<file path="src/rtl/alert_sequencer_pkg.sv">
// Shared types and default frame counts for the side-panel alert sequencer.
// No logic; the types and constants are used by the sequencer, its timer and its interface.
package alert_sequencer_pkg;

    typedef enum logic [1:0] {
        ALERT_IDLE       = 2'd0,
        ALERT_SHOW_TSPIN = 2'd1,
        ALERT_SHOW_LINES = 2'd2,
        ALERT_GAP        = 2'd3
    } alert_state_t;

    typedef logic [2:0] lines_cnt_t;

    localparam int ALERT_HOLD_FRAMES  = 120;
    localparam int ALERT_GAP_FRAMES   = 15;
    localparam int ALERT_BLINK_FRAMES = 8;

    // Terminal value for an up-counter that should fire on the frames-th tick.
    function automatic logic [7:0] frame_last(input int frames);
        return 8'(frames - 1);
    endfunction

endpackage

</file>
<file path="src/rtl/alert_sequencer_if.sv">
// Event inputs and alert-driver enables of the alert sequencer.
// Game logic drives the master side; the sequencer uses the slave side. No backpressure.
interface alert_sequencer_if;
    import alert_sequencer_pkg::*;

    logic       frame_start;
    logic       tspin_event;
    logic       lines_event;
    lines_cnt_t lines_count;
    logic       tspin_detected;
    logic       lines_alert;
    lines_cnt_t alert_lines;
    logic       busy;

    modport master (
        output frame_start, tspin_event, lines_event, lines_count,
        input  tspin_detected, lines_alert, alert_lines, busy
    );

    modport slave (
        input  frame_start, tspin_event, lines_event, lines_count,
        output tspin_detected, lines_alert, alert_lines, busy
    );
endinterface

</file>
<file path="src/rtl/alert_sequencer_frame_timer.sv">
// 8-bit frame counter: counts tick while en, wraps to 0 at last and flags done that cycle.
// Synchronous clr has priority over counting and suppresses done; no backpressure.
module alert_sequencer_frame_timer (
    input  logic       clk,
    input  logic       rst,
    input  logic       tick,
    input  logic       en,
    input  logic       clr,
    input  logic [7:0] last,
    output logic       done
);
    logic [7:0] cnt;

    assign done = en && tick && !clr && (cnt == last);

    always_ff @(posedge clk or posedge rst) begin
        if (rst) begin
            cnt <= 8'd0;
        end else if (clr) begin
            cnt <= 8'd0;
        end else if (en && tick) begin
            cnt <= (cnt == last) ? 8'd0 : cnt + 8'd1;
        end
    end
endmodule

</file>
<file path="src/rtl/alert_sequencer.sv">
// Schedules T-spin / line-clear alerts on one panel region; event -> enable in 1 cycle.
// No backpressure: events while busy are merged into pending flags. Blink via ALERT_BLINK_EN.
module alert_sequencer
    import alert_sequencer_pkg::*;
#(
    parameter int HOLD_FRAMES  = ALERT_HOLD_FRAMES,
`ifdef ALERT_BLINK_EN
    parameter int BLINK_FRAMES = ALERT_BLINK_FRAMES,
`endif
    parameter int GAP_FRAMES   = ALERT_GAP_FRAMES
) (
    input logic              clk,
    input logic              rst,
    alert_sequencer_if.slave alert
);
    localparam logic [1:0] IDLE       = ALERT_IDLE;
    localparam logic [1:0] SHOW_TSPIN = ALERT_SHOW_TSPIN;
    localparam logic [1:0] SHOW_LINES = ALERT_SHOW_LINES;
    localparam logic [1:0] GAP        = ALERT_GAP;
    localparam logic [7:0] HOLD_LAST  = frame_last(HOLD_FRAMES);
    localparam logic [7:0] GAP_LAST   = frame_last(GAP_FRAMES);
    localparam logic [1:0] HOLD_EXIT  = (GAP_FRAMES == 0) ? IDLE : GAP;

    logic [1:0] state, state_nxt;
    logic       tspin_pend, tspin_pend_nxt;
    logic       lines_pend, lines_pend_nxt;
    lines_cnt_t lines_pend_cnt, lines_pend_cnt_nxt;
    lines_cnt_t alert_lines_q, alert_lines_nxt;
    logic       lines_ok, in_show, retrig, timer_done, blank;

    // Line counts outside 1..4 are treated as a non-event.
    assign lines_ok = alert.lines_event && (alert.lines_count != 3'd0) && (alert.lines_count <= 3'd4);
    assign in_show  = (state == SHOW_TSPIN) || (state == SHOW_LINES);
    assign retrig   = ((state == SHOW_TSPIN) && alert.tspin_event) ||
                      ((state == SHOW_LINES) && lines_ok);

    alert_sequencer_frame_timer u_hold_gap (
        .clk  (clk),
        .rst  (rst),
        .tick (alert.frame_start),
        .en   (in_show || (state == GAP)),
        .clr  (retrig || (state == IDLE)),
        .last ((state == GAP) ? GAP_LAST : HOLD_LAST),
        .done (timer_done)
    );

    always_comb begin
        state_nxt          = state;
        tspin_pend_nxt     = tspin_pend;
        lines_pend_nxt     = lines_pend;
        lines_pend_cnt_nxt = lines_pend_cnt;
        alert_lines_nxt    = alert_lines_q;
        case (state)
            IDLE: begin
                if (tspin_pend || alert.tspin_event) begin
                    state_nxt      = SHOW_TSPIN;
                    tspin_pend_nxt = 1'b0;
                    if (lines_ok) begin
                        lines_pend_nxt     = 1'b1;
                        lines_pend_cnt_nxt = alert.lines_count;
                    end
                end else if (lines_pend || lines_ok) begin
                    state_nxt       = SHOW_LINES;
                    lines_pend_nxt  = 1'b0;
                    alert_lines_nxt = lines_ok ? alert.lines_count : lines_pend_cnt;
                end
            end
            SHOW_TSPIN: begin
                if (!alert.tspin_event && timer_done) state_nxt = HOLD_EXIT;
                if (lines_ok) begin
                    lines_pend_nxt     = 1'b1;
                    lines_pend_cnt_nxt = alert.lines_count;
                end
            end
            SHOW_LINES: begin
                if (lines_ok)        alert_lines_nxt = alert.lines_count;
                else if (timer_done) state_nxt       = HOLD_EXIT;
                if (alert.tspin_event) tspin_pend_nxt = 1'b1;
            end
            default: begin
                if (timer_done) state_nxt = IDLE;
                if (alert.tspin_event) tspin_pend_nxt = 1'b1;
                if (lines_ok) begin
                    lines_pend_nxt     = 1'b1;
                    lines_pend_cnt_nxt = alert.lines_count;
                end
            end
        endcase
    end

    always_ff @(posedge clk or posedge rst) begin
        if (rst) begin
            state          <= IDLE;
            tspin_pend     <= 1'b0;
            lines_pend     <= 1'b0;
            lines_pend_cnt <= 3'd0;
            alert_lines_q  <= 3'd0;
        end else begin
            state          <= state_nxt;
            tspin_pend     <= tspin_pend_nxt;
            lines_pend     <= lines_pend_nxt;
            lines_pend_cnt <= lines_pend_cnt_nxt;
            alert_lines_q  <= alert_lines_nxt;
        end
    end

`ifdef ALERT_BLINK_EN
    localparam logic [7:0] BLINK_LAST = frame_last(BLINK_FRAMES);
    logic blink_done;

    alert_sequencer_frame_timer u_blink (
        .clk  (clk),
        .rst  (rst),
        .tick (alert.frame_start),
        .en   (in_show),
        .clr  (!in_show || retrig),
        .last (BLINK_LAST),
        .done (blink_done)
    );

    // Each alert starts in its visible phase; a retrigger restarts the blink too.
    always_ff @(posedge clk or posedge rst) begin
        if (rst)                    blank <= 1'b0;
        else if (!in_show || retrig) blank <= 1'b0;
        else if (blink_done)        blank <= ~blank;
    end
`else
    assign blank = 1'b0;
`endif

    assign alert.tspin_detected = (state == SHOW_TSPIN) && !blank;
    assign alert.lines_alert    = (state == SHOW_LINES) && !blank;
    assign alert.alert_lines    = alert_lines_q;
    assign alert.busy           = (state != IDLE) || tspin_pend || lines_pend;
endmodule

</file>
<file path="src/flat_wrapper.sv">
// flat-port wrapper written by rule: the top's interface ports become plain ports
module alert_sequencer_flat import alert_sequencer_pkg::*;
#(
    parameter int HOLD_FRAMES  = ALERT_HOLD_FRAMES,

    parameter int GAP_FRAMES   = ALERT_GAP_FRAMES
)
  (clk, rst, alert_frame_start, alert_tspin_event, alert_lines_event, alert_lines_count, alert_tspin_detected, alert_lines_alert, alert_alert_lines, alert_busy);
  alert_sequencer_if alert_i ();
  input logic clk;
  input logic rst;
  input wire logic [$bits(alert_i.frame_start)-1:0] alert_frame_start;
  input wire logic [$bits(alert_i.tspin_event)-1:0] alert_tspin_event;
  input wire logic [$bits(alert_i.lines_event)-1:0] alert_lines_event;
  input wire logic [$bits(alert_i.lines_count)-1:0] alert_lines_count;
  output wire logic [$bits(alert_i.tspin_detected)-1:0] alert_tspin_detected;
  output wire logic [$bits(alert_i.lines_alert)-1:0] alert_lines_alert;
  output wire logic [$bits(alert_i.alert_lines)-1:0] alert_alert_lines;
  output wire logic [$bits(alert_i.busy)-1:0] alert_busy;
  assign alert_i.frame_start = alert_frame_start;
  assign alert_i.tspin_event = alert_tspin_event;
  assign alert_i.lines_event = alert_lines_event;
  assign alert_i.lines_count = alert_lines_count;
  assign alert_tspin_detected = alert_i.tspin_detected;
  assign alert_lines_alert = alert_i.lines_alert;
  assign alert_alert_lines = alert_i.alert_lines;
  assign alert_busy = alert_i.busy;
  alert_sequencer #(.HOLD_FRAMES(HOLD_FRAMES), .GAP_FRAMES(GAP_FRAMES)) u_core (.clk(clk), .rst(rst), .alert(alert_i));
endmodule
</file>
<file path="config.mk">
export PLATFORM = ihp-sg13g2
export DESIGN_NAME = alert_sequencer_flat
export DESIGN_NICKNAME = d
export VERILOG_FILES = /design/src/rtl/alert_sequencer_pkg.sv /design/src/rtl/alert_sequencer_if.sv /design/src/rtl/alert_sequencer_frame_timer.sv /design/src/rtl/alert_sequencer.sv /design/src/flat_wrapper.sv
export SDC_FILE = /design/constraint.sdc
export NUM_CORES = 1
export LEC_CHECK = 0
export ABC_AREA = 1
export ABC_CLOCK_PERIOD_IN_PS = 900
export BUFFER_PORTS_ARGS = -buffer_cell sg13g2_buf_2
export CAP_MARGIN = 0
export CELL_PAD_IN_SITES_DETAIL_PLACEMENT = 0
export CELL_PAD_IN_SITES_GLOBAL_PLACEMENT = 1
export CORE_UTILIZATION = 40
export CTS_BUF_LIST = sg13g2_buf_16
export DETAILED_ROUTE_END_ITERATION = 8
export MAX_ROUTING_LAYER = Metal4
export PLACE_DENSITY_LB_ADDON = 0.1
export SYNTH_ARGS = -nofsm -noshare
export SYNTH_HDL_FRONTEND = slang
export SYNTH_SLANG_ARGS = --single-unit
</file>
<file path="constraint.sdc">
create_clock -name clk -period 0.9 [get_ports clk]
set_input_delay 0.09 -clock clk [delete_from_list [all_inputs] [get_ports clk]]
set_output_delay 0.09 -clock clk [all_outputs]
set_load 0.02 [all_outputs]
</file>
Word-level counts from Yosys, hierarchy flattened
Index checks and enable logic that the tools add are counted.

Logic and storage cells: 77. Flip-flop bits (word level): 18. Output and inout bits: 6.

Multiplexer cells: 25. Reductions and logical operators: 30. Bitwise logic cells: 2. Add/subtract/negate cells: 1. Equality and inequality tests: 12. Order comparisons: 1.

Operator list (count): $mux 8 (3); $mux 3 (5); $mux 2 (6); $pmux 3 s2 (2); $add 8x1->8 const B (1); $eq 8x8->1 (1); $logic_and 1x1->1 (8); $logic_or 1x1->1 (8); $ne 2x2->1 const B (4); $reduce_bool 2->1 (4); $mux 7 (1); $ne 2x1->1 const B (3); $pmux 2 s3 (1); $reduce_bool 3->1 (2); $mux 1 (5); $reduce_and 5->1 (1); $eq 2x2->1 const B (2); $pmux 1 s2 (2); $reduce_and 2->1 (2); $reduce_and 4->1 (1); $le 3x3->1 const B (1); $ne 3x3->1 const B (1); $reduce_and 3->1 (1); $eq 2x1->1 const B (1); 3 further kinds (5).

Depth between registers and ports, before layout
Gate-level depths: netlist of the first run.

Word-level depth: 12. Depth in mapped cells: 12.

Cells and area by module
From an unflattened synthesis of the first run, not the netlist that was laid out.

Cells, all modules: 159. Area total of the unflattened synthesis: 2102.9 um^2.

Modules (own cells, without submodules): alert_sequencer (area each 1134.0 um^2, cells an instance 92, times used 1); alert_sequencer_frame_timer (area each 968.9 um^2, cells an instance 67, times used 1).

Least setup slack after synthesis of the first run
No wires, ideal clock.

Kind: reg-to-reg. From: register u_core.state[1]. To: register u_core.u_hold_gap.cnt[3]. Buffers on the path: 1. Data arrival time: 0.898 ns. Stages on the path, launching flop included: 10. Period minus slack after synthesis: 1.025 ns. Slack: -0.125 ns. Library setup time: 0.127 ns. Path through: dfrbpq_1 > inv_2 > nor2_2 > inv_1 > nor2_2 > nor2b_2 > nand3_1 > buf_8 > nand3_1 > o21ai_1.

Elaborated cells on any way between the ends: 17. Classes of those cells: eq/ne (4); mux (4); reduce/logical (9).

RTL lines: from (decl) (line alert_sequencer.sv:24) `logic [1:0] state, state_nxt;`; from (signal assigned) (line alert_sequencer.sv:99) `state <= state_nxt;`; $eq 2x2->1 *; net alert_lines_alert (line flat_wrapper.sv:17) `output wire logic [$bits(alert_i.lines_alert)-1:0] alert_lines_alert;`; $logic_and 1x1->1 / $logic_or 1x1->1 (equally long branches) (line alert_sequencer.sv:35, alert_sequencer.sv:33); $logic_or 1x1->1, on equally long branches (line alert_sequencer.sv:34, alert_sequencer.sv:41); $logic_or 1x1->1 / $logic_and 1x1->1 (equally long branches) (line alert_sequencer.sv:42, alert_sequencer_frame_timer.sv:21); $mux 8 / $reduce_bool 2->1 (equally long branches); to (signal assigned) (line alert_sequencer_frame_timer.sv:22) `cnt <= (cnt == last) ? 8'd0 : cnt + 8'd1;`; to (decl) (line alert_sequencer_frame_timer.sv:12) `logic [7:0] cnt;`.

Mark *: on every way through the listed nets, which the timed path passes. The rest lies on a longest branch. The select of a mux whose other input is x is not followed. A chain may end at the register's enable or synchronous reset.

Final worst setup path of the first run
From: register u_core.state[0]. To: register u_core.u_hold_gap.cnt[1].

Word-level cells in the longest chain between the ends: 6. Elaborated cells on any way between the ends: 17. Classes of those cells: eq/ne (4); mux (4); reduce/logical (9).

RTL lines: $eq 2x2->1 (line alert_sequencer.sv:41, alert_sequencer.sv:43); $mux 7 (line alert_sequencer.sv:43) `.last ((state == GAP) ? GAP_LAST : HOLD_LAST),`; $eq 8x8->1 (line alert_sequencer_frame_timer.sv:22); $mux 8 (line alert_sequencer_frame_timer.sv:22); $mux 8 (line alert_sequencer_frame_timer.sv:21) `end else if (en && tick) begin`; $mux 8 (line alert_sequencer_frame_timer.sv:19) `end else if (clr) begin`.

Several ways; a longest one is shown, not always the timed one. The select of a mux whose other input is x is not followed.

==> results.py, run 1 <==
metrics = {
    "placement": {
        "rd_place_congestion": 0.5594,
        "placed_cells": 200,
        "placed_cell_area_um2": 2395,
        "hpwlAfterDp_um": 2910,
        "pre_cts_ws_ps": -225.2,
        "port_buffers": 13,
    },
    "detailed_routing": {
        "finalWirelength_um": 3698,
        "first_iter_violations": 50,
        "avg_vias_per_cell": 5.229,
        "ant_nets": 0,
        "drc_errors": 0,
        "firstDrtPassIters": 4,
        "routed-via-count": 1119,
        "wl_per_cell_um": 17.28,
    },
    "worst_setup_path": {
        "critical_path.n_buffers_inverters": 0,
        "path_cells": "nor2b_2 > nand2_2 > nor2b_2 > nand2_2 > nor2_2 > nand2_2 > o21ai_1",
        "worst-endpoint-required_ps": 900,
        "critical_path.reg2reg.endpoint": "u_core.u_hold_gap.cnt[1]",
        "crit_path_end_kind": "register",
        "rr_worst_depth": 7,
        "critPathSlowestCell": "sg13g2_dfrbpq_2",
        "arrival_time_of_the_worst_setup_path_ps": 980,
        "crit_family": "simple AND/OR/NAND/NOR gates",
        "most_prevalent_standard_cell_on_the_critical_path": "sg13g2_nand2_2",
        "critPathKind": "register to register",
        "startpoint_type": "register",
        "r2r_start": "u_core.state[0]",
        "cpPeakStageDelay_ps": 210,
        "crit_path_max_fanout": 6,
        "reg2reg_setup_slack_ps": -80,
    },
    "global_routing": {
        "number_of_global_route_vias_before_repair": 1142,
        "track_usage": 0.07427,
        "globalRoute.totalOverflow": 0,
        "grt_antenna_before_repair": 0,
        "grt_max_degree": 9,
        "grt_first_pass_wirelength_um": 6328,
    },
    "synthesis": {
        "yosysTopAreaCell": "sg13g2_dfrbpq_1",
        "synth_cell_types": 19,
        "ys_top_cells_by_area": "sg13g2_dfrbpq_1 46%, sg13g2_nand2_1 11%, sg13g2_a21oi_1 6.1%",
        "syn_warnings": 1,
        "post_synth.cell_area_avg_um2": 13.64,
        "synth.ff_latch_count": 18,
        "mappedNetlistNets": 149,
        "postSynthCellCount": 141,
        "synth.yosys.seq_area_share": 0.4585,
        "synth.top_cell.area_share": 0.4585,
        "mappedNetlistArea_um2": 1923,
    },
    "clock_network": {
        "post_cts_hold_buffer_count": 0,
        "cts.root.buffer_cell": "sg13g2_buf_16",
        "clock_path_buffers": 2,
        "cts_htree_levels": 2,
        "cts_tree": "built",
        "worstSkewPairLatency_ps": 130,
        "cts.sink_count": 18,
        "clkSlewWorstSetupHoldPaths_ps": 20,
        "cts_buffers": 5,
    },
    "power": {
        "finalPower_mw": 4.071,
        "vdd.ir_drop.worst_mv": 12.71,
        "powerDensity_nw_per_um2": 1467,
        "cellLeakagePower_nw": 116.6,
    },
    "die": {
        "chipWidth_um": 104.3,
        "pin_count": 14,
        "die-area_um2": 10890,
        "die-height_um": 104.3,
        "core_region_area_um2": 4411,
        "floorplan.rows": 17,
        "start_util": 0.4360,
        "number_of_well_taps": 0,
    },
    "outcome": {
        "status": "finished with violations",
        "failed_checks": "setup timing",
    },
    "timing": {
        "fanout_violations": 0,
        "final.setup.worst_slack_ps": -78.59,
        "maxSlewViolCount": 0,
        "tightestPinTransition_ps": 271.9,
        "worst_relative_slew_slack": 0.8915,
        "holdWs_ps": 142.0,
        "timing_hold_violations_final": 0,
        "setup_viol": 11,
        "rsz_0062_raised_after_global_routing": "yes",
        "finalWorstPathRequiredPeriod_ps": 978.6,
        "timing.fmax_ghz": 1.022,
        "timing.final.crit_share": 1.087,
        "fin_skew_ps": 1.549,
    },
    "cells_and_area": {
        "layout-drive-gt1-share": 0.3037,
        "finish.cell_count_without_fillers": 214,
        "number_of_antenna_repair_diodes": 0,
        "final_common_cell": "sg13g2_buf_1",
        "final_layout_fill_cell_count": 257,
        "fin_nets": 221,
        "multi_input_comb_area_um2": 999.7,
        "regArea_um2": 889.1,
        "stdcell_area_um2": 2774,
        "area_growth_pct": 44.25,
        "most-common-layout-cells": "49 x sg13g2_buf_1, 22 x sg13g2_nand2_1, 15 x sg13g2_inv_1, 15 x sg13g2_buf_2, 14 x sg13g2_dfrbpq_1",
    },
    "run": {
        "number_of_maximum_capacitance_violations": 0,
    },
    "min_path": {
        "whs_endpoint": "u_core.u_hold_gap.cnt[0]",
        "min_path_cells": 3,
        "holdCritPathClass": "input pin to register",
        "hold_start": "alert_frame_start",
    },
}
==> per-stage QoR <==
| step | TNS [ps] | util |
|---|---|---|
| floorplan | -579.7 | - |
| CTS | -611.7 | 0.6137 |
| detailed placement | -2038 | 0.5430 |
| finish | -553.7 | 0.6290 |
| global placement | -1493 | 0.5430 |
| global route | -1809 | 0.6290 |
==> sequential cells by signal, summed over array words and instances (netlist names) <==
register and cells:
u_core.lines_pend 1, u_core.lines_pend_cnt 3, u_core.state 2, u_core.alert.alert_lines 3, u_core.tspin_pend 1, u_core.u_hold_gap.cnt 8
==> worst register-to-register path: cells and delay by family, from the launching register on <==
family | cells | stage delay [ps]
AOI/OAI and AO/OA | 1 | 90
and+or+nand+nor | 6 | 540
DFF | 1 | 210
==> where the power goes <==
group	internal [mW]	switching, mW
logic	0.579	0.775
registers	1.49	0.138
clock network	0.817	0.276
==> cell type report <==
type,count,area share
clock buffers,5,0.08175
clock inverters,3,0.005886
inverters,18,0.04055
multi-input cells,104,0.3604
flip-flops and latches,18,0.3205
repair buffers,66,0.1910
==> routing by layer <==
metal / track usage / wire length [µm] / up-vias
Metal5: - / 0 / -
Metal4: 0 / 116 / 0
Metal3: 0.08378 / 1591 / 30
Metal2: 0.1358 / 1990 / 478
Metal1: - / - / 611
==> worst max path at each step <==
| stage | startpoint | end | slack [ps] | cells after the start |
|---|---|---|---|---|
| 3_3_place_gp | u_core.state[0] | u_core.state[1] | -180 | 9 |
| 6_report | u_core.state[0] | u_core.u_hold_gap.cnt[1] | -80 | 7 |
| 3_5_place_dp | u_core.state[0] | u_core.state[0] | -230 | 9 |
| 4_1_cts | u_core.state[0] | u_core.u_hold_gap.cnt[5] | -80 | 8 |
| 2_1_floorplan | u_core.state[1] | u_core.u_hold_gap.cnt[3] | -70 | 9 |
| 5_1_grt | u_core.state[0] | u_core.u_hold_gap.cnt[1] | -180 | 7 |
==> logic make-up after synthesis <==
family          share of synthesized area
buf+inv                           0.06698
simple gates                       0.3227
xor+xnor                          0.02264
compound gates                     0.1292
flops                              0.4585
==> repair_timing <==
action,CTS,global route
pin swaps,8,13
endpoints found under the hold margin,0,0
setup buffers,3,3
endpoints found under the setup margin,16,17
gates cloned,0,0
resized for setup,12,12
==> Yosys cell counts <==
cell              n
sg13g2_nand2_1   30
sg13g2_dfrbpq_1  18
sg13g2_inv_1     16
sg13g2_nor2_1    15
sg13g2_a21oi_1   13
sg13g2_o21ai_1   12
sg13g2_nor2_2     7
sg13g2_nand3_1    5
sg13g2_nor3_1     5
sg13g2_nand2_2    4
sg13g2_nand2b_1   3
sg13g2_nor2b_2    3
sg13g2_xnor2_1    3
sg13g2_a22oi_1    2
sg13g2_and2_1     1
sg13g2_buf_8      1
sg13g2_inv_2      1
sg13g2_inv_4      1
sg13g2_nor2b_1    1
Note: power is estimated with default switching activity, not from simulation.
==> run 2, diff against run 1 <==
- ABC_AREA: 1 -> unset
- CORE_UTILIZATION: 40 -> 41
==> run 2 against run 1 <==
Compared with the run above:
- the flow still finishes with violations (setup timing)
- worst setup slack improved by 29 ps
- routed wire length down 2.2%
- largest power group unchanged
- register-to-register slack improved by 30 ps
==> results.py, run 2 <==
metrics = {
    "synthesis": {
        "synth_cell_types": 28,
        "syn_warnings": 1,
        "synth.top_cell.area_share": 0.4438,
        "synth.most_common_cell": "sg13g2_dfrbpq_1",
        "yosysTopAreaCell": "sg13g2_dfrbpq_1",
        "mappedNetlistNets": 132,
        "synth.yosys.seq_area_share": 0.4438,
        "synthTopCellsByCount": "18 x sg13g2_dfrbpq_1, 11 x sg13g2_a21oi_1, 11 x sg13g2_nand2_1, 11 x sg13g2_o21ai_1",
        "synth.ff_latch_count": 18,
        "mappedNetlistArea_um2": 1987,
        "postSynthCellCount": 124,
        "yosys_most_used_dff": "sg13g2_dfrbpq_1",
        "post_synth.cell_area_avg_um2": 16.02,
        "ys_top_cells_by_area": "sg13g2_dfrbpq_1 44%, sg13g2_mux2_1 7.3%, sg13g2_a21oi_1 5.0%",
    },
    "clock_network": {
        "cts.sink_count": 18,
        "worstSkewPairLatency_ps": 130,
        "clkSlewWorstSetupHoldPaths_ps": 20,
        "cts_buffers": 5,
        "clock_path_buffers": 2,
        "cts_htree_levels": 2,
        "post_cts_hold_buffer_count": 0,
        "cts.root.buffer_cell": "sg13g2_buf_16",
        "cts_tree": "built",
    },
    "cells_and_area": {
        "area_growth_pct": 34.89,
        "largest_register_ff_count": 8,
        "regArea_um2": 899.9,
        "final_layout_fill_cell_count": 252,
        "fin_nets": 188,
        "most-common-layout-cells": "32 x sg13g2_buf_1, 16 x sg13g2_buf_2, 11 x sg13g2_a21oi_1, 11 x sg13g2_o21ai_1",
        "layout-drive-gt1-share": 0.2541,
        "final_common_cell": "sg13g2_buf_1",
        "multi_input_comb_area_um2": 1020,
        "number_of_antenna_repair_diodes": 0,
        "max_flop_register": "u_core.u_hold_gap.cnt",
    },
    "detailed_routing": {
        "ant_nets": 0,
        "uppermost_layer_routed": "Metal4",
        "firstDrtPassIters": 4,
        "routed-wl-metal4_um": 143,
        "drc_errors": 0,
        "first_iter_violations": 45,
        "wl_per_cell_um": 19.98,
        "drt-metal2-wl_um": 2181,
        "routed-via-count": 1018,
        "finalWirelength_um": 3617,
        "avg_vias_per_cell": 5.624,
        "wl_metal3_um": 1293,
    },
    "global_routing": {
        "globalRoute.totalOverflow": 0,
        "grt_first_pass_wirelength_um": 6098,
        "grt_antenna_before_repair": 0,
        "grt_max_degree": 9,
        "number_of_global_route_vias_before_repair": 1010,
        "track_usage": 0.07177,
    },
    "die": {
        "number_of_well_taps": 0,
        "start_util": 0.4225,
        "die-height_um": 104.6,
        "pin_count": 14,
        "floorplan.rows": 18,
        "die-area_um2": 10940,
        "chipWidth_um": 104.6,
        "core_region_area_um2": 4703,
    },
    "worst_setup_path": {
        "critPathKind": "register to register",
        "startpoint_type": "register",
        "crit_path_end_kind": "register",
        "rr_worst_depth": 5,
        "worst-endpoint-required_ps": 910,
        "crit_path_max_fanout": 4,
        "arrival_time_of_the_worst_setup_path_ps": 960,
    },
    "timing": {
        "rsz_0062_raised_after_global_routing": "yes",
        "timing.fmax_ghz": 1.054,
        "tightestPinTransition_ps": 155.3,
        "timing.final.crit_share": 1.055,
        "fin_skew_ps": 1.042,
        "fanout_violations": 0,
        "maxSlewViolCount": 0,
        "setup_viol": 14,
        "final.setup.worst_slack_ps": -49.17,
        "finalWorstPathRequiredPeriod_ps": 949.2,
        "worst_relative_slew_slack": 0.9381,
        "timing_hold_violations_final": 0,
        "tns_ps": -297.0,
    },
    "placement": {
        "port_buffers": 13,
        "hpwlAfterDp_um": 2827,
        "rd_place_congestion": 0.5536,
        "pre_cts_ws_ps": -41.14,
    },
    "outcome": {
        "failed_checks": "setup timing",
        "status": "finished with violations",
    },
    "run": {
        "number_of_maximum_capacitance_violations": 0,
    },
    "power": {
        "powerDensity_nw_per_um2": 999.3,
        "finalPower_mw": 2.678,
        "cellLeakagePower_nw": 147.2,
        "vdd.ir_drop.worst_mv": 12.35,
    },
    "min_path": {
        "holdCritPathClass": "input pin to register",
        "min_path_cells": 3,
    },
}
## run 2: changes by cell type after synthesis, moves of 3 or more
cell,change
sg13g2_nor2_2,-7
sg13g2_mux2_1,+8
sg13g2_nor2b_1,+3
sg13g2_nand2_2,-4
sg13g2_nor2b_2,-3
sg13g2_nor2_1,-7
sg13g2_nand2_1,-19
sg13g2_and2_1,+4
sg13g2_inv_1,-8
## run 2: repair_timing
| item | 4_1_cts | 5_1_grt |
|---|---|---|
| resized for setup | 8 | 10 |
| pin swaps | 7 | 7 |
| setup buffers | 5 | 2 |
| endpoints found under the setup margin | 12 | 16 |
## run 2: area by class of cell
class | instances | share of cell area
inverters | 8 | 0.01693
multi-input cells | 95 | 0.3805
clock buffers | 5 | 0.08463
clock inverters | 3 | 0.006093
flip-flops and latches | 18 | 0.3358
repair buffers | 52 | 0.1760
## run 2: logic make-up after synthesis
kind of cell	count (synthesis)	share of synthesized area
multiplexers	9	0.08311
XOR/XNOR	3	0.02192
AND/OR/NAND/NOR	55	0.2566
AO/OA/AOI/OAI	28	0.1415
flip-flops	18	0.4438
buffers and inverters	11	0.05297
## run 2: critical path: stages (launching register included)
cell and delay [ps]:
sg13g2_dfrbpq_2 180, sg13g2_buf_1 80, sg13g2_buf_8 80, sg13g2_o21ai_1 150, sg13g2_nor2b_2 160, sg13g2_mux2_2 180
## run 2: final timing paths
check                           slack, ps                         from                          end
min in group asynchronous             230                          rst     u_core.u_hold_gap.cnt[1]
worst min register to register        310  u_core.alert.alert_lines[2]  u_core.alert.alert_lines[2]
max in group asynchronous             450                          rst            u_core.tspin_pend
worst max-delay path                  -50              u_core.state[1]     u_core.lines_pend_cnt[2]
worst min-delay path                  170            alert_tspin_event            u_core.tspin_pend
worst max register to register        -50              u_core.state[1]     u_core.lines_pend_cnt[2]
## run 2: power breakdown
part           total, mW  internal (mW)  switching [mW]
clock               1.09          0.817           0.271
combinational      0.332          0.160           0.171
sequential          1.26           1.21          0.0464
## run 2: per-stage QoR
stage | hold slack, ps | cell area [µm²] | instances | util
after floorplan | 199.8 | 1996 | 124 | -
after global placement | 307.8 | 2306 | 166 | 0.4904
after detailed placement | 309.6 | 2306 | 166 | 0.4904
after CTS | 191.3 | 2604 | 179 | 0.5536
after global routing | 182.5 | 2680 | 181 | 0.5698
final | 174.9 | 2680 | 181 | 0.5698
## run 2: per-layer routing
layer,up-vias,global-route usage
Metal5,-,-
Metal4,0,0
Metal3,24,0.06843
Metal2,427,0.1480
Metal1,567,-
==> run 3, diff against run 2 <==
- SKIP_CTS_REPAIR_TIMING: unset -> 1
==> run 3 against run 2 <==
Compared with the run above:
- routed wire length shrank 0.94%
- count of clock-buffer cells in the layout is the same
- clock power is essentially flat
- die area is the same
- sequential power is essentially flat
- the run still ends with setup timing unresolved
- combinational power shrank 6%
- register-to-register slack is essentially flat
- clock skew is essentially flat
- total power shrank 0.84%
- sequential share of layout area grew 0.62 points
- via count shrank 2.6%
- utilization shrank 0.93 points
==> results.py, run 3 (synthesis results as in run 2) <==
metrics = {
    "die": {
        "floorplan.rows": 18,
        "number_of_well_taps": 0,
        "core_region_area_um2": 4703,
        "start_util": 0.4225,
        "die-height_um": 104.6,
        "pin_count": 14,
        "die-area_um2": 10940,
        "chipWidth_um": 104.6,
    },
    "timing": {
        "timing.fmax_ghz": 1.062,
        "timing_hold_violations_final": 0,
        "fin_skew_ps": 0.9715,
        "final.setup.worst_slack_ps": -41.66,
        "maxSlewViolCount": 0,
        "fanout_violations": 0,
        "rsz_0062_raised_after_global_routing": "yes",
        "tns_ps": -80.65,
        "timing.final.crit_share": 1.046,
        "worst_relative_slew_slack": 0.9352,
        "tightestPinTransition_ps": 162.5,
        "setup_viol": 4,
        "holdWs_ps": 188.9,
        "finalWorstPathRequiredPeriod_ps": 941.7,
    },
    "placement": {
        "pre_cts_ws_ps": -41.14,
        "placed_cells": 166,
        "port_buffers": 13,
        "rd_place_congestion": 0.5536,
        "placed_cell_area_um2": 2306,
        "hpwlAfterDp_um": 2827,
    },
    "cells_and_area": {
        "most-common-layout-cells": "26 x sg13g2_buf_1, 18 x sg13g2_buf_2, 11 x sg13g2_o21ai_1, 11 x sg13g2_dfrbpq_2",
        "max_flop_register": "u_core.u_hold_gap.cnt",
        "multi_input_comb_area_um2": 1023,
        "area_growth_pct": 32.69,
        "number_of_antenna_repair_diodes": 0,
        "final_common_cell": "sg13g2_buf_1",
        "finish.cell_count_without_fillers": 176,
        "final_layout_fill_cell_count": 256,
        "fin_nets": 183,
        "stdcell_area_um2": 2636,
        "utilization": 0.5606,
        "layout-drive-gt1-share": 0.2784,
        "largest_register_ff_count": 8,
        "regArea_um2": 901.8,
    },
    "outcome": {
        "failed_checks": "setup timing",
        "status": "finished with violations",
    },
    "min_path": {
        "holdCritPathClass": "input pin to register",
        "hold_start": "alert_frame_start",
        "min_path_cells": 3,
        "whs_endpoint": "u_core.u_hold_gap.cnt[0]",
    },
    "worst_setup_path": {
        "cpPeakStageDelay_ps": 230,
        "critPathSlowestCell": "sg13g2_or4_1",
        "path_cells": "nand2_2 > or4_1 > a21oi_2 > mux2_1 > o21ai_1",
        "crit_path_end_kind": "register",
        "worst-endpoint-required_ps": 900,
        "rr_worst_depth": 5,
        "arrival_time_of_the_worst_setup_path_ps": 940,
        "critPathKind": "register to register",
        "reg2reg_setup_slack_ps": -40,
        "crit_path_max_fanout": 3,
        "critical_path.n_buffers_inverters": 0,
        "critical_path.reg2reg.endpoint": "u_core.state[0]",
        "crit_family": "simple AND/OR/NAND/NOR gates",
        "startpoint_type": "register",
        "r2r_start": "u_core.u_hold_gap.cnt[5]",
    },
    "clock_network": {
        "cts_buffers": 5,
        "cts_htree_levels": 2,
        "clock_path_buffers": 2,
        "worstSkewPairLatency_ps": 130,
        "cts.sink_count": 18,
        "cts_tree": "built",
        "clkSlewWorstSetupHoldPaths_ps": 20,
        "cts.root.buffer_cell": "sg13g2_buf_16",
    },
    "global_routing": {
        "grt_max_degree": 9,
        "track_usage": 0.07123,
        "number_of_global_route_vias_before_repair": 1000,
        "grt_antenna_before_repair": 0,
        "globalRoute.totalOverflow": 0,
        "grt_first_pass_wirelength_um": 6062,
    },
    "power": {
        "powerDensity_nw_per_um2": 1007,
        "finalPower_mw": 2.656,
        "vdd.ir_drop.worst_mv": 6.402,
        "cellLeakagePower_nw": 149.5,
    },
    "detailed_routing": {
        "firstDrtPassIters": 4,
        "first_iter_violations": 41,
        "finalWirelength_um": 3583,
        "drc_errors": 0,
        "avg_vias_per_cell": 5.636,
        "ant_nets": 0,
        "routed-via-count": 992,
        "wl_per_cell_um": 20.36,
    },
    "run": {
        "number_of_maximum_capacitance_violations": 0,
    },
}
[run 3: worst max path at each step]
stage                             start                     endpoint  cells after the start
2_1_floorplan           u_core.state[1]     u_core.lines_pend_cnt[2]                      4
3_3_place_gp            u_core.state[1]     u_core.lines_pend_cnt[2]                      4
3_5_place_dp       alert_lines_count[1]  u_core.alert.alert_lines[0]                      7
4_1_cts        u_core.u_hold_gap.cnt[6]              u_core.state[0]                      5
5_1_grt        u_core.u_hold_gap.cnt[5]              u_core.state[0]                      5
6_report       u_core.u_hold_gap.cnt[5]              u_core.state[0]                      5
[run 3: worst min-delay path, cell delays in order]
cell	delay (ps)
sg13g2_buf_2	90
sg13g2_nand3_1	50
sg13g2_a21oi_1	60
[run 3: power breakdown]
part           switching (mW)  total, mW  internal, mW
Sequential             0.0439       1.26          1.21
Combinational           0.168      0.313         0.145
Clock                   0.269       1.09         0.817
Total                   0.481       2.66          2.17
[run 3: routing by layer]
layer   routed length, µm  track usage  up-vias
Metal4                 46            0        0
Metal2               2270       0.1458      422
Metal3               1267      0.06877       12
Metal5                  0            -        -
Metal1                  -            -      558
[run 3: area by class of cell]
cell class | instances | area share
Sequential cell | 18 | 0.3421
Clock inverter | 3 | 0.006194
Multi-Input combinational cell | 95 | 0.3882
Inverter | 8 | 0.01721
Timing Repair Buffer | 47 | 0.1604
Clock buffer | 5 | 0.08603
